### config.mk
export PLATFORM = asap7
export DESIGN_NAME = screen_fade_fx
export DESIGN_NICKNAME = d
export VERILOG_FILES = /design/src/rtl/vga_fx_pkg.sv /design/src/rtl/rgb332_scaler.sv /design/src/rtl/screen_fade_fx.sv
export SDC_FILE = /design/constraint.sdc
export NUM_CORES = 1
export LEC_CHECK = 0
export BUFFER_PORTS_ARGS = -buffer_cell BUFx2_ASAP7_75t_R
export CELL_PAD_IN_SITES_DETAIL_PLACEMENT = 2
export CELL_PAD_IN_SITES_GLOBAL_PLACEMENT = 2
export CORE_UTILIZATION = 40
export CORNER = WC
export CTS_BUF_LIST = BUFx2_ASAP7_75t_R BUFx4_ASAP7_75t_R BUFx8_ASAP7_75t_R
export DETAILED_ROUTE_END_ITERATION = 16
export PLACE_DENSITY_LB_ADDON = 0.12
export SETUP_SLACK_MARGIN = 10.0
export SLEW_MARGIN = 20
export SYNTH_ARGS = -nofsm -noshare
export SYNTH_HDL_FRONTEND = slang
export SYNTH_SLANG_ARGS = --single-unit
### constraint.sdc
# times in ps, capacitances in fF
create_clock -name clk -period 1040 [get_ports clk]
set_clock_uncertainty 15 [all_clocks]
set_input_delay 104 -clock clk [delete_from_list [all_inputs] [get_ports clk]]
set_output_delay 104 -clock clk [all_outputs]
set_load 5 [all_outputs]
### src/rtl/vga_fx_pkg.sv
// Shared types and constants for the post-mux video effects stage.
// Holds the fade FSM state encoding and the channel scaling helper.
package vga_fx_pkg;

  typedef enum logic [1:0] {
    IDLE,
    FADE_OUT,
    BLACK,
    FADE_IN
  } fade_state_t;

  localparam logic [4:0] LEVEL_MAX = 5'd16;
  localparam logic [7:0] FLASH_RED = 8'hFF;

  // (ch * level) >> 4 with level in 0..16; 255 * 16 >> 4 still fits in 8 bits.
  function automatic logic [7:0] scale_channel(input logic [7:0] ch, input logic [4:0] level);
    logic [12:0] prod;
    prod = 13'(ch) * 13'(level);
    return 8'(prod >> 4);
  endfunction

endpackage

### src/rtl/rgb332_scaler.sv
// Combinational RGB332 -> 24-bit expansion (LSB replicated) followed by
// brightness scaling by a 0..16 level.
module rgb332_scaler
  import vga_fx_pkg::*;
(
  input  logic [7:0]  pixel_i,
  input  logic [4:0]  level_i,
  output logic [23:0] rgb_o
);

  logic [7:0] ch8 [3];

  assign ch8[0] = {pixel_i[7:5], {5{pixel_i[5]}}};
  assign ch8[1] = {pixel_i[4:2], {5{pixel_i[2]}}};
  assign ch8[2] = {pixel_i[1:0], {6{pixel_i[0]}}};

  // rgb_o is packed {R, G, B}; channel gi lands in the gi-th byte from the top.
  for (genvar gi = 0; gi < 3; gi++) begin : g_ch
    assign rgb_o[23 - 8*gi -: 8] = scale_channel(ch8[gi], level_i);
  end

endmodule

### src/rtl/screen_fade_fx.sv
// Post-mux effects stage: frame-synchronous fade-out / black / fade-in and a
// blinking red hit flash, with registered 8-bit-per-channel DAC outputs.
module screen_fade_fx
  import vga_fx_pkg::*;
#(
  parameter int FRAMES_PER_STEP = 2,
  parameter int BLACK_FRAMES    = 30,
  parameter int FLASH_FRAMES    = 8
) (
  input  logic       clk,
  input  logic       resetN,
  input  logic       startOfFrame,
  input  logic       fadeRequest,
  input  logic       hitFlash,
  input  logic [7:0] pixelRGB,
  output logic [7:0] redOut,
  output logic [7:0] greenOut,
  output logic [7:0] blueOut,
  output logic       fadeBusy,
  output logic       screenBlack
);

  localparam int CNT_MAX = (FRAMES_PER_STEP > BLACK_FRAMES) ? FRAMES_PER_STEP : BLACK_FRAMES;
  localparam int CNT_W   = $clog2(CNT_MAX + 1);
  localparam int FLASH_W = $clog2(FLASH_FRAMES + 1);

  localparam logic [CNT_W-1:0]   STEP_LAST  = CNT_W'(FRAMES_PER_STEP - 1);
  localparam logic [CNT_W-1:0]   BLACK_LAST = CNT_W'(BLACK_FRAMES - 1);
  localparam logic [FLASH_W-1:0] FLASH_INIT = FLASH_W'(FLASH_FRAMES);

  fade_state_t        state_q, state_d;
  logic [4:0]         level_q, level_d;
  logic [CNT_W-1:0]   frame_cnt_q, frame_cnt_d;
  logic [FLASH_W-1:0] flash_cnt_q, flash_cnt_d;
  logic               screen_black_q, screen_black_d;
  logic [7:0]         red_q, green_q, blue_q;
  logic [23:0]        scaled_rgb;
  logic               flash_on;

  rgb332_scaler u_scaler (
    .pixel_i (pixelRGB),
    .level_i (level_q),
    .rgb_o   (scaled_rgb)
  );

  always_comb begin
    state_d     = state_q;
    level_d     = level_q;
    frame_cnt_d = frame_cnt_q;
    unique case (state_q)
      IDLE: begin
        level_d = LEVEL_MAX;
        if (fadeRequest) begin
          state_d     = FADE_OUT;
          frame_cnt_d = '0;
        end
      end
      FADE_OUT: begin
        if (startOfFrame) begin
          if (frame_cnt_q >= STEP_LAST) begin
            frame_cnt_d = '0;
            if (level_q != 5'd0) level_d = level_q - 5'd1;
            if (level_q <= 5'd1) state_d = BLACK;
          end else begin
            frame_cnt_d = frame_cnt_q + CNT_W'(1);
          end
        end
      end
      BLACK: begin
        if (startOfFrame) begin
          if (frame_cnt_q >= BLACK_LAST) begin
            frame_cnt_d = '0;
            state_d     = FADE_IN;
          end else begin
            frame_cnt_d = frame_cnt_q + CNT_W'(1);
          end
        end
      end
      FADE_IN: begin
        if (startOfFrame) begin
          if (frame_cnt_q >= STEP_LAST) begin
            frame_cnt_d = '0;
            if (level_q < LEVEL_MAX) level_d = level_q + 5'd1;
            if (level_q >= LEVEL_MAX - 5'd1) state_d = IDLE;
          end else begin
            frame_cnt_d = frame_cnt_q + CNT_W'(1);
          end
        end
      end
      default: state_d = IDLE;
    endcase
  end

  assign screen_black_d = (state_d == BLACK) && (state_q != BLACK);

  // A hitFlash load takes priority over the frame decrement in the same cycle.
  always_comb begin
    flash_cnt_d = flash_cnt_q;
    if (hitFlash) begin
      flash_cnt_d = FLASH_INIT;
    end else if (startOfFrame && (flash_cnt_q != '0)) begin
      flash_cnt_d = flash_cnt_q - FLASH_W'(1);
    end
  end

  assign flash_on = (flash_cnt_q != '0) && flash_cnt_q[0];

  always_ff @(posedge clk or negedge resetN) begin
    if (!resetN) begin
      state_q        <= IDLE;
      level_q        <= LEVEL_MAX;
      frame_cnt_q    <= '0;
      flash_cnt_q    <= '0;
      screen_black_q <= 1'b0;
      red_q          <= 8'h00;
      green_q        <= 8'h00;
      blue_q         <= 8'h00;
    end else begin
      state_q        <= state_d;
      level_q        <= level_d;
      frame_cnt_q    <= frame_cnt_d;
      flash_cnt_q    <= flash_cnt_d;
      screen_black_q <= screen_black_d;
      red_q          <= flash_on ? FLASH_RED : scaled_rgb[23:16];
      green_q        <= scaled_rgb[15:8];
      blue_q         <= scaled_rgb[7:0];
    end
  end

  assign redOut      = red_q;
  assign greenOut    = green_q;
  assign blueOut     = blue_q;
  assign fadeBusy    = (state_q != IDLE);
  assign screenBlack = screen_black_q;

endmodule

=== Word-level counts from Yosys, hierarchy flattened ===
Cells that the tools add are included.

* Register bits after elaboration: 41
* Bits of input ports: 13
* Output and inout bits: 26
* Word-level logic and storage cells: 72

* Add/subtract/negate cells: 4
* Multiply operators: 3
* Magnitude comparators: 5
* Equal/unequal tests: 14
* Muxes and demuxes: 26
* Reductions and logical operators: 12

{| class="wikitable"
|+ Operators with widths
! cell !! count
|-
| $mux 5 || 11
|-
| $mul 8x5->12 || 3
|-
| $pmux 5 s3 || 2
|-
| $mux 2 || 9
|-
| $ne 2x2->1 const B || 9
|-
| $add 5x1->5 const B || 2
|-
| $mux 4 || 2
|-
| $mux 8 || 1
|-
| $pmux 2 s4 || 1
|-
| $reduce_and 7->1 || 1
|-
| $eq 2x2->1 const B || 3
|-
| $ge 5x1->1 const B || 1
|-
| $ge 5x4->1 const B || 1
|-
| $ge 5x5->1 const B || 1
|-
| $le 5x1->1 const B || 1
|-
| $lt 5x5->1 const B || 1
|-
| $reduce_bool 5->1 || 1
|-
| $sub 5x1->5 const B || 1
|-
| $reduce_bool 2->1 || 2
|-
| $reduce_bool 4->1 || 1
|-
| $sub 4x1->4 const B || 1
|-
| $logic_and 1x1->1 || 3
|-
| $reduce_and 3->1 || 1
|-
| $reduce_bool 3->1 || 1
|-
| 4 further kinds || 4
|}

=== Depth between registers and ports, before layout ===
Gate-level depths: netlist of the first run.

* Depth after elaboration: 7
* Mapped depth: 17

=== By module ===
A second synthesis of the first run with hierarchy kept.

* Cell total of the unflattened synthesis: 514
* Area total of the unflattened synthesis: 62.738 um2

{| class="wikitable"
|+ Modules (own cells, without submodules)
! module !! instances !! cells an instance !! area an instance (um2)
|-
| rgb332_scaler || 1 || 333 || 35.619
|-
| screen_fade_fx || 1 || 181 || 27.119
|}

=== Worst setup path before layout of the first run ===
Ideal clock, no wire load.

* Path kind: register to register
* Start point: register level_q[4]
* End point: register green_q[6] (netlist: greenOut[6])
* Arrival: 841.3 ps
* Data required time: 990.9 ps
* Setup slack: 149.6 ps
* Stages on the path, launching flop included: 17
* Path buffers: 4
* Cells stage by stage: DFFASRHQNx1 > BUFx2 > BUFx2 > BUFx2 > XNOR2x2 > OA21x2 > OR2x2 > FAx1 > AND3x1 > BUFx2 > FAx1 > INVx1 > FAx1 > INVx1 > MAJx2 > MAJx2 > XNOR2x2

* Word-level cells in the longest chain between the ends: 1

{| class="wikitable"
|+ Ends and longest elaborated chain
! element !! RTL line !! RTL
|-
| start: declaration || screen_fade_fx.sv:32 || <nowiki>logic [4:0] level_q, level_d;</nowiki>
|-
| start signal: assignment || screen_fade_fx.sv:120 || <nowiki>level_q <= level_d;</nowiki>
|-
| $mul 8x5->12 || vga_fx_pkg.sv:18 || <nowiki>prod = 13'(ch) * 13'(level);</nowiki>
|-
| via scaled_rgb[14] || screen_fade_fx.sv:37 || <nowiki>logic [23:0] scaled_rgb;</nowiki>
|-
| end signal: assignment || screen_fade_fx.sv:125 || <nowiki>green_q <= scaled_rgb[15:8];</nowiki>
|-
| end: declaration || screen_fade_fx.sv:36 || <nowiki>logic [7:0] red_q, green_q, blue_q;</nowiki>
|}

The timed path passes the listed nets, and every way through them passes these cells.
A chain may end at the register's enable or synchronous reset.

=== Worst setup path after layout of the first run ===
* Start point: register level_q[3]
* End point: register red_q[7] (netlist: redOut[7])

* Word-level cells in the longest chain between the ends: 2

{| class="wikitable"
|+ Ends and longest elaborated chain
! element !! RTL line !! RTL
|-
| $mul 8x5->12 || vga_fx_pkg.sv:18 ||
|-
| $mux 8 || screen_fade_fx.sv:124 || <nowiki>red_q <= flash_on ? FLASH_RED : scaled_rgb[23:16];</nowiki>
|-
| end signal: assignment || screen_fade_fx.sv:124 ||
|-
| end: declaration || screen_fade_fx.sv:36 ||
|}

Every way passes these cells.

==> results of run 1 <==
kinds of logic after synthesis:
group           Yosys count  share of synthesized area
buf+inv                 107                     0.0964
xor+xnor                 44                      0.112
fa+ha+maj                23                     0.0629
simple gates            166                      0.242
flops                    40                      0.241
other cells               1                   0.000694
compound gates          140                      0.245
placed cells by master, fill, tap and decap left out, drive strengths merged, types with 12 or more instances in the layout:
cell,Yosys,routed
AND3,25,25
AND2,40,40
FA,13,13
NAND2,34,34
OA21,31,31
OR3,17,17
INV,70,73
XNOR2,36,36
AO21,41,41
TIEHI,1,40
DFFASRHQN,40,40
OAI21,21,21
BUF,37,56
NOR2,21,21
AOI21,12,12
registers in the layout (all words and copies together) (netlist names):
| register | count |
|---|---|
| frame_cnt_q | 5 |
| blueOut | 7 |
| flash_cnt_q | 4 |
| state_q | 2 |
| greenOut | 8 |
| level_q | 5 |
| screenBlack | 1 |
| redOut | 8 |
worst paths after layout:
path	startpoint	endpoint	slack (ps)	cells after the start
min in group clk	hitFlash	flash_cnt_q[0]$_DFFE_PN0P_	29	3
max in group asynchronous	resetN	level_q[4]$_DFFE_PN1P_	800	2
worst min-delay path	resetN	frame_cnt_q[2]$_DFFE_PN0P_	9	1
worst max register to register	level_q[3]$_DFFE_PN0P_	redOut[7]$_DFF_PN0_	166	12
worst min register to register	frame_cnt_q[1]$_DFFE_PN0P_	frame_cnt_q[1]$_DFFE_PN0P_	99	2
worst max-delay path	level_q[3]$_DFFE_PN0P_	redOut[7]$_DFF_PN0_	166	12
per-stage QoR:
step	utilization	hold slack (ps)	cells	area, sq um	setup WS [ps]
final	0.443	9.15	674	68.9	166
after global routing	0.443	6.56	674	68.9	130
after CTS	0.443	6.32	674	68.9	169
after detailed placement	0.438	98.8	666	68.2	173
after global placement	0.438	98.2	666	68.2	192
after floorplan	-	46.2	560	64.7	150
power breakdown:
part,internal [mW],leakage [nW],switching (mW)
Clock,0.00773,11.4,0.0129
Combinational,0.169,555,0.174
Sequential,0.0584,94.5,0.0117
routing by layer:
layer,vias up,routed length [um],GRT usage
M6,0,0,0
M1,1785,-,-
M7,-,0,0
M4,38,62,0.0148
M5,0,32,0.0192
M2,2696,544,0.184
M3,167,731,0.173
layout make-up:
class / instances / area share
Clock buffer: 5 / 0.00740
Timing Repair Buffer: 51 / 0.0541
Tie cell: 40 / 0.0254
Clock inverter: 3 / 0.00317
Multi-Input combinational cell: 373 / 0.606
Tap cell: 92 / 0.0389
Sequential cell: 40 / 0.220
Inverter: 70 / 0.0455
worst max-delay path, cell delays in order (launching register included):
cell	delay, ps
DFFASRHQNx1	156
BUFx2	91
INVx2	49
NAND2x1	36
INVx1	27
FAx1	144
OR5x1	95
OA21x2	41
OA21x2	29
XOR2x2	57
OA21x2	39
AO211x2	39
OA21x2	31
==> results.yml, run 1 <==
run_status:
  status: "completed"
job:
  drv_cap: 0
sta:
  finalSetupViolations: 0
  hold_viol_final: 0
  relSlewSlack: 0.294
  tightest_slew_ps: 226
  finalCritPeriodShare: 0.841
  fmax_ghz: 1.14
  fin_tns_setup_ps: 0
  layout_min_cycle_time_ps: 874
  grt_setup_unrepaired: "false"
  slew_viol_final: 0
clock_tree:
  cts-htree-levels: 2
  insertion_delay_ps: 84
  post_cts.resized_instances: 0
  cts_setup_buffers: 0
  cts_root_buffer: "BUFx4"
  cts.sinks: 40
  cts_tree: "built"
  numCtsBuffers: 5
  clock_path_buffers: 2
  path_clk_slew_ps: 40
  cts_hold_buf: 0
drt:
  dr.pass1.iters: 4
  wl_um: 1370
  drt-wirelength-per-cell_um: 2.03
  drt_iter0_markers: 85
  via_per_inst: 6.95
  drc: 0
  num_vias: 4686
  antenna_left: 0
logic_synthesis:
  synth_cells: 521
  yosys-top-cells-count: "INVx1, AO21x1, AND2x2, DFFASRHQNx1, XNOR2x2"
  synth_most_common_cell: "INVx1"
  ys_types: 44
  yosys-top-cells-area: "DFFASRHQNx1, XNOR2x2, AO21x1"
  synthArstFlopShare: 1.00
  yosysTopAreaCell: "DFFASRHQNx1"
  synth_area_sq_um: 63.0
  synth-seq-cells: 40
  ys_seq_area_frac: 0.241
  yosysTopAreaCellShare: 0.241
  ys_warn_count: 1
  ys.flop_type: "DFFASRHQNx1"
  synth_area_per_cell_sq_um: 0.121
floorplan:
  die_width_um: 14.6
  die_area_sq_um: 212
  die-height_um: 14.6
  core_area_sq_um: 156
  io_pins: 39
  start_util: 0.405
  rows: 46
placement:
  portBuffers: 38
  place.gp.congestion: 0.558
  dp_hpwl_um: 1060
finish:
  drive_above_1_share: 0.381
  multi_input_area_sq_um: 41.8
  layout.nets: 607
  areaGrowthSynthToFinish_pct: 9.37
  diodes: 0
  seq_area_sq_um: 15.2
  nFillCells: 1067
setup_path:
  critPathLaunchType: "flip-flop"
  cp-end-kind: "flip-flop"
  critPathKind: "flip-flop to flip-flop"
  path_max_fanout: 13
  worstPathArrival_ps: 921
  cp.required_ps: 1087
global_route:
  grt_pass1_wl_um: 2240
  grt.total_usage: 0.0812
  grt_max_degree: 26
  grt_overflow: 0
  grt_pass1_vias: 4622
power:
  p_per_area_mw_per_mm2: 6310
  p_leak_nw: 661
  total_power_uw: 435
  vdd_ir_drop_max_mv: 1.08
worst_hold_path:
  worstHoldPathType: "input pin to async pin"
Note: power is estimated with default switching activity, not from simulation.
==> run 2, diff against run 1 <==
- ABC_AREA: not set -> 1
- CORE_UTILIZATION: 40 -> 36
- clock period: 1040 -> 730 ps (I/O delays scaled with it)
==> results.yml, run 2 <==
drt:
  via_per_inst: 6.16
  wl_um: 1370
  drt-wirelength-per-cell_um: 1.84
  num_vias: 4598
  drt_iter0_markers: 62
  antenna_left: 0
  dr.pass1.iters: 3
  drc: 0
finish:
  drive_above_1_share: 0.329
  utilization: 0.430
  final_common_cell: "INVx1"
  areaGrowthSynthToFinish_pct: 16.5
  nFillCells: 1178
  diodes: 0
  layout.nets: 675
  final_cell_mix: "INVx1, BUFx2, NOR2x1"
floorplan:
  die_area_sq_um: 232
  rows: 48
  die_width_um: 15.2
  start_util: 0.369
  die-height_um: 15.2
  core_area_sq_um: 171
  io_pins: 39
sta:
  slew_viol_final: 0
  finalSetupViolations: 0
  fmax_ghz: 1.37
  relSlewSlack: 0.501
  grt_setup_unrepaired: "true"
  fin_tns_setup_ps: 0
  finalCritPeriodShare: 0.997
  hold_viol_final: 0
  layout_min_cycle_time_ps: 727
  setup_slack_ps: 2.51
  tightest_slew_ps: 160
placement:
  dp_hpwl_um: 1140
  place.gp.congestion: 0.589
  dp_slack_ps: -19.0
  portBuffers: 38
setup_path:
  cp.required_ps: 779
  critPathSlowestCell: "DFFASRHQNx1"
  r2r_slack_ps: 3
  critPathLaunchType: "flip-flop"
  rr_worst_depth: 15
  path_max_fanout: 4
  rr_endpoint: "greenOut[6]$_DFF_PN0_"
  cp-end-kind: "flip-flop"
  worstPathCellList: "BUFx3 > NAND3x2 > INVx2 > OR3x1 > XOR2x2 > FAx1 > INVx1 > NOR2x1 > FAx1 > INVx1 > FAx1 > INVx1 > NAND2x1 > AOI21x1 > XOR2x2"
  timing.rr.start: "level_q[4]$_DFFE_PN1P_"
  cp_slowest_stage_delay_ps: 122
  worstPathArrival_ps: 777
  critPathKind: "flip-flop to flip-flop"
global_route:
  grt_max_degree: 24
  grt.total_usage: 0.0758
  grt_pass1_wl_um: 2240
  grt_pass1_vias: 4623
  grt_overflow: 0
clock_tree:
  clock_path_buffers: 2
  cts_tree: "built"
  path_clk_slew_ps: 41
  numCtsBuffers: 5
  cts.sinks: 40
  cts-htree-levels: 2
  insertion_delay_ps: 86
  cts_root_buffer: "BUFx4"
logic_synthesis:
  synth_cells: 534
  ys_seq_area_frac: 0.241
  yosys-top-cells-count: "INVx1, NOR2x1, NAND2x1"
  yosys-top-cells-area: "DFFASRHQNx1, XOR2x2, NOR2x1"
  yosysTopAreaCellShare: 0.241
  ys_types: 37
  ys.flop_type: "DFFASRHQNx1"
  ys_warn_count: 1
  synthArstFlopShare: 1.00
  synth_most_common_cell: "INVx1"
  synth_area_per_cell_sq_um: 0.118
  synth-seq-cells: 40
  synth_area_sq_um: 63.0
  yosysTopAreaCell: "DFFASRHQNx1"
power:
  p_per_area_mw_per_mm2: 8140
  netSwitchingPower_uw: 294
  seqPwrFrac: 0.152
  intPower_uw: 302
  vdd_ir_drop_max_mv: 1.37
  total_power_uw: 597
  combPwrFrac: 0.796
  clockPowerShare: 0.052
  switching_share: 0.492
  p_leak_nw: 743
job:
  drv_cap: 0
run_status:
  status: "completed"
worst_hold_path:
  worstHoldPathType: "input pin to async pin"
run 2: worst max-delay path: cells and delay by family (launching register included):
| kind | cells | cell delay, ps |
|---|---|---|
| fa+ha+maj | 3 | 164 |
| buf+inv | 5 | 156 |
| simple gates | 4 | 129 |
| flops | 1 | 122 |
| xor+xnor | 2 | 99 |
| compound gates | 1 | 19 |
run 2: power by group through the flow:
stage / registers, mW / logic [mW] / clock network (mW)
floorplan: 0.0906 / 0.399 / 0
global placement: 0.0918 / 0.459 / 0
detailed placement: 0.0923 / 0.464 / 0
CTS: 0.0910 / 0.470 / 0.0316
global route: 0.0921 / 0.501 / 0.0336
finish: 0.0908 / 0.475 / 0.0308
run 2: metal layers:
layer | part of all wire | GRT usage | vias up | wire length, um
M7 | 0 | 0 | - | 0
M6 | 0 | 0 | 0 | 0
M5 | 0.027 | 0.0195 | 0 | 37
M4 | 0.039 | 0.0132 | 33 | 53
M3 | 0.54 | 0.166 | 124 | 736
M2 | 0.40 | 0.166 | 2623 | 546
M1 | - | - | 1818 | -
run 2: area by class of cell:
type / count / area (sq um) / area share
Multi-Input combinational cell: 368 / 41.3 / 0.563
Sequential cell: 40 / 15.2 / 0.207
Tap cell: 96 / 2.80 / 0.0382
Inverter: 109 / 5.02 / 0.0684
Timing Repair Buffer: 85 / 6.56 / 0.0894
Clock inverter: 1 / 0.102 / 0.00139
Clock buffer: 7 / 0.656 / 0.00894
Tie cell: 40 / 1.75 / 0.0239
run 2: what timing repair did:
action / CTS / global route
cloned: 0 / 0
endpoints found under the hold margin: 18 / 0
endpoints found under the setup margin: 4 / 8
pin swaps: 6 / 18
hold buffers: 2 / 0
setup buffers: 7 / 14
resized for setup: 2 / 5
run 2: how the worst max path moves through the flow:
stage	from	to	cells past startpoint
after floorplan	level_q[3]$_DFFE_PN0P_	greenOut[6]$_DFF_PN0_	15
after global placement	level_q[4]$_DFFE_PN1P_	greenOut[6]$_DFF_PN0_	15
after detailed placement	level_q[4]$_DFFE_PN1P_	greenOut[6]$_DFF_PN0_	15
after CTS	level_q[4]$_DFFE_PN1P_	greenOut[6]$_DFF_PN0_	15
after global routing	level_q[4]$_DFFE_PN1P_	greenOut[6]$_DFF_PN0_	15
final	level_q[4]$_DFFE_PN1P_	greenOut[6]$_DFF_PN0_	15
run 2: metrics by stage:
stage,cell area (sq um),hold WS [ps],instances
after CTS,72.2,6.43,732
final,73.4,4.40,746
after global routing,73.4,6.44,746
after global placement,70.7,72.5,715
after floorplan,64.9,15.2,573
after detailed placement,70.7,75.1,715
run 2: cells by family (layout without fill, tap and decap cells):
logic type / count (synthesis) / count (layout) / share of synthesized area
AO/OA/AOI/OAI: 109 / 109 / 0.187
flip-flops: 40 / 40 / 0.241
buffers and inverters: 125 / 202 / 0.107
other: 1 / 40 / 0.000695
XOR/XNOR: 49 / 49 / 0.125
AND/OR/NAND/NOR: 194 / 194 / 0.292
adder cells (fa/ha/maj): 16 / 16 / 0.0484
==> run 3, diff against run 2 <==
- CORE_UTILIZATION: 36 -> 40
- clock period: 730 -> 799 ps (I/O delays scaled with it)
==> results.yml, run 3 (same netlist as run 2, synthesis figures left out) <==
run_status:
  status: "completed"
setup_path:
  rr_worst_depth: 14
  worst-path-buf-inv: 3
  cp-end-kind: "flip-flop"
  timing.rr.start: "level_q[4]$_DFFE_PN1P_"
  path_max_fanout: 7
  worstPathCellList: "NOR2x1 > AND2x2 > OR3x1 > XOR2x2 > FAx1 > INVx1 > NOR2x1 > FAx1 > INVx1 > FAx1 > INVx1 > NAND2x1 > AOI21x1 > XOR2x2"
  cp.required_ps: 841
  rr_endpoint: "greenOut[6]$_DFF_PN0_"
  cp.depth: 14
  critPathLaunchType: "flip-flop"
  critPathSlowestCell: "DFFASRHQNx1"
  r2r_slack_ps: 35
  cp_slowest_stage_delay_ps: 131
  crit_family: "simple AND/OR/NAND/NOR gates"
  critPathKind: "flip-flop to flip-flop"
  worstPathArrival_ps: 805
global_route:
  grt.total_usage: 0.0807
  grt_max_degree: 25
  grt_pass1_wl_um: 2200
  grt_pass1_vias: 4673
  grt_overflow: 0
drt:
  wl_um: 1340
  drc: 0
  dr.pass1.iters: 4
  num_vias: 4568
  drt_iter0_markers: 92
  via_per_inst: 6.32
  antenna_left: 0
  drt-wirelength-per-cell_um: 1.85
  wl_m2_um: 526
  wl_m4_um: 71
  dr_wl_m3_um: 705
clock_tree:
  cts_tree: "built"
  cts.sinks: 40
  clock_path_buffers: 2
  cts-htree-levels: 2
  path_clk_slew_ps: 41
  insertion_delay_ps: 86
  cts_root_buffer: "BUFx4"
  numCtsBuffers: 5
sta:
  fmax_ghz: 1.31
  tightest_slew_ps: 189
  slew_viol_final: 0
  setup_slack_ps: 35.3
  relSlewSlack: 0.408
  layout_min_cycle_time_ps: 764
  hold_viol_final: 0
  finalSetupViolations: 0
  grt_setup_unrepaired: "true"
  fin_tns_setup_ps: 0
  finalCritPeriodShare: 0.956
finish:
  final_cells: 723
  areaGrowthSynthToFinish_pct: 13.4
  diodes: 0
  drive_above_1_share: 0.301
  final_common_cell: "INVx1"
  final_cell_mix: "INVx1, NOR2x1, BUFx2"
  layout.nets: 656
  final_area_sq_um: 71.4
floorplan:
  core_area_sq_um: 155
  rows: 46
  io_pins: 39
  start_util: 0.406
  die-height_um: 14.5
  die_width_um: 14.5
  die_area_sq_um: 212
placement:
  place.gp.congestion: 0.574
  portBuffers: 38
  dp_cells: 707
  placed_cell_area_sq_um: 69.9
  dp_hpwl_um: 1100
  dp_slack_ps: 14.1
job:
  drv_cap: 0
worst_hold_path:
  worstHoldPathType: "input pin to async pin"
power:
  vdd_ir_drop_max_mv: 1.20
  p_leak_nw: 709
  p_per_area_mw_per_mm2: 7450
run 3: worst max path at each step:
stage,from,endpoint,slack (ps)
detailed placement,level_q[2]$_DFFE_PN0P_,greenOut[6]$_DFF_PN0_,14
floorplan,level_q[2]$_DFFE_PN0P_,greenOut[6]$_DFF_PN0_,15
finish,level_q[4]$_DFFE_PN1P_,greenOut[6]$_DFF_PN0_,35
global placement,level_q[2]$_DFFE_PN0P_,greenOut[6]$_DFF_PN0_,34
global route,level_q[4]$_DFFE_PN1P_,greenOut[6]$_DFF_PN0_,1
CTS,level_q[4]$_DFFE_PN1P_,greenOut[6]$_DFF_PN0_,12
run 3: stage by stage:
step / hold WS, ps / util / total power, mW
after floorplan: 22.1 / - / 0.447
after global placement: 72.6 / 0.451 / 0.495
after detailed placement: 73.3 / 0.451 / 0.501
after CTS: 2.16 / 0.458 / 0.534
after global routing: 0.816 / 0.461 / 0.559
final: 2.83 / 0.461 / 0.532
run 3: area by class of cell:
type,count,area (sq um)
clock inverter,2,0.175
multi-input combinational,368,41.1
tie,40,1.75
inverter,109,4.97
tap,92,2.68
sequential,40,15.2
fill,1130,83.5
clock buffer,6,0.685
timing repair buffer,66,4.93
run 3: report_power, final:
group | switching [mW] | internal [mW]
sequential | 0.0101 | 0.0733
clock | 0.0176 | 0.0132
combinational | 0.236 | 0.182
total | 0.263 | 0.268
run 3: per-layer routing:
layer | global-route usage | part of all wire | up-vias
M7 | 0 | 0 | -
M6 | 0 | 0 | 0
M5 | 0.0202 | 0.025 | 0
M4 | 0.0158 | 0.053 | 38
M3 | 0.175 | 0.53 | 145
M2 | 0.178 | 0.39 | 2606
M1 | - | - | 1779
run 3: what timing repair did:
action,4_1_cts,5_1_grt
resized for setup,0,1
cloned,0,0
setup buffers,1,6
pin swaps,0,3
endpoints found under the hold margin,2,0
hold buffers,1,0
endpoints found under the setup margin,1,3
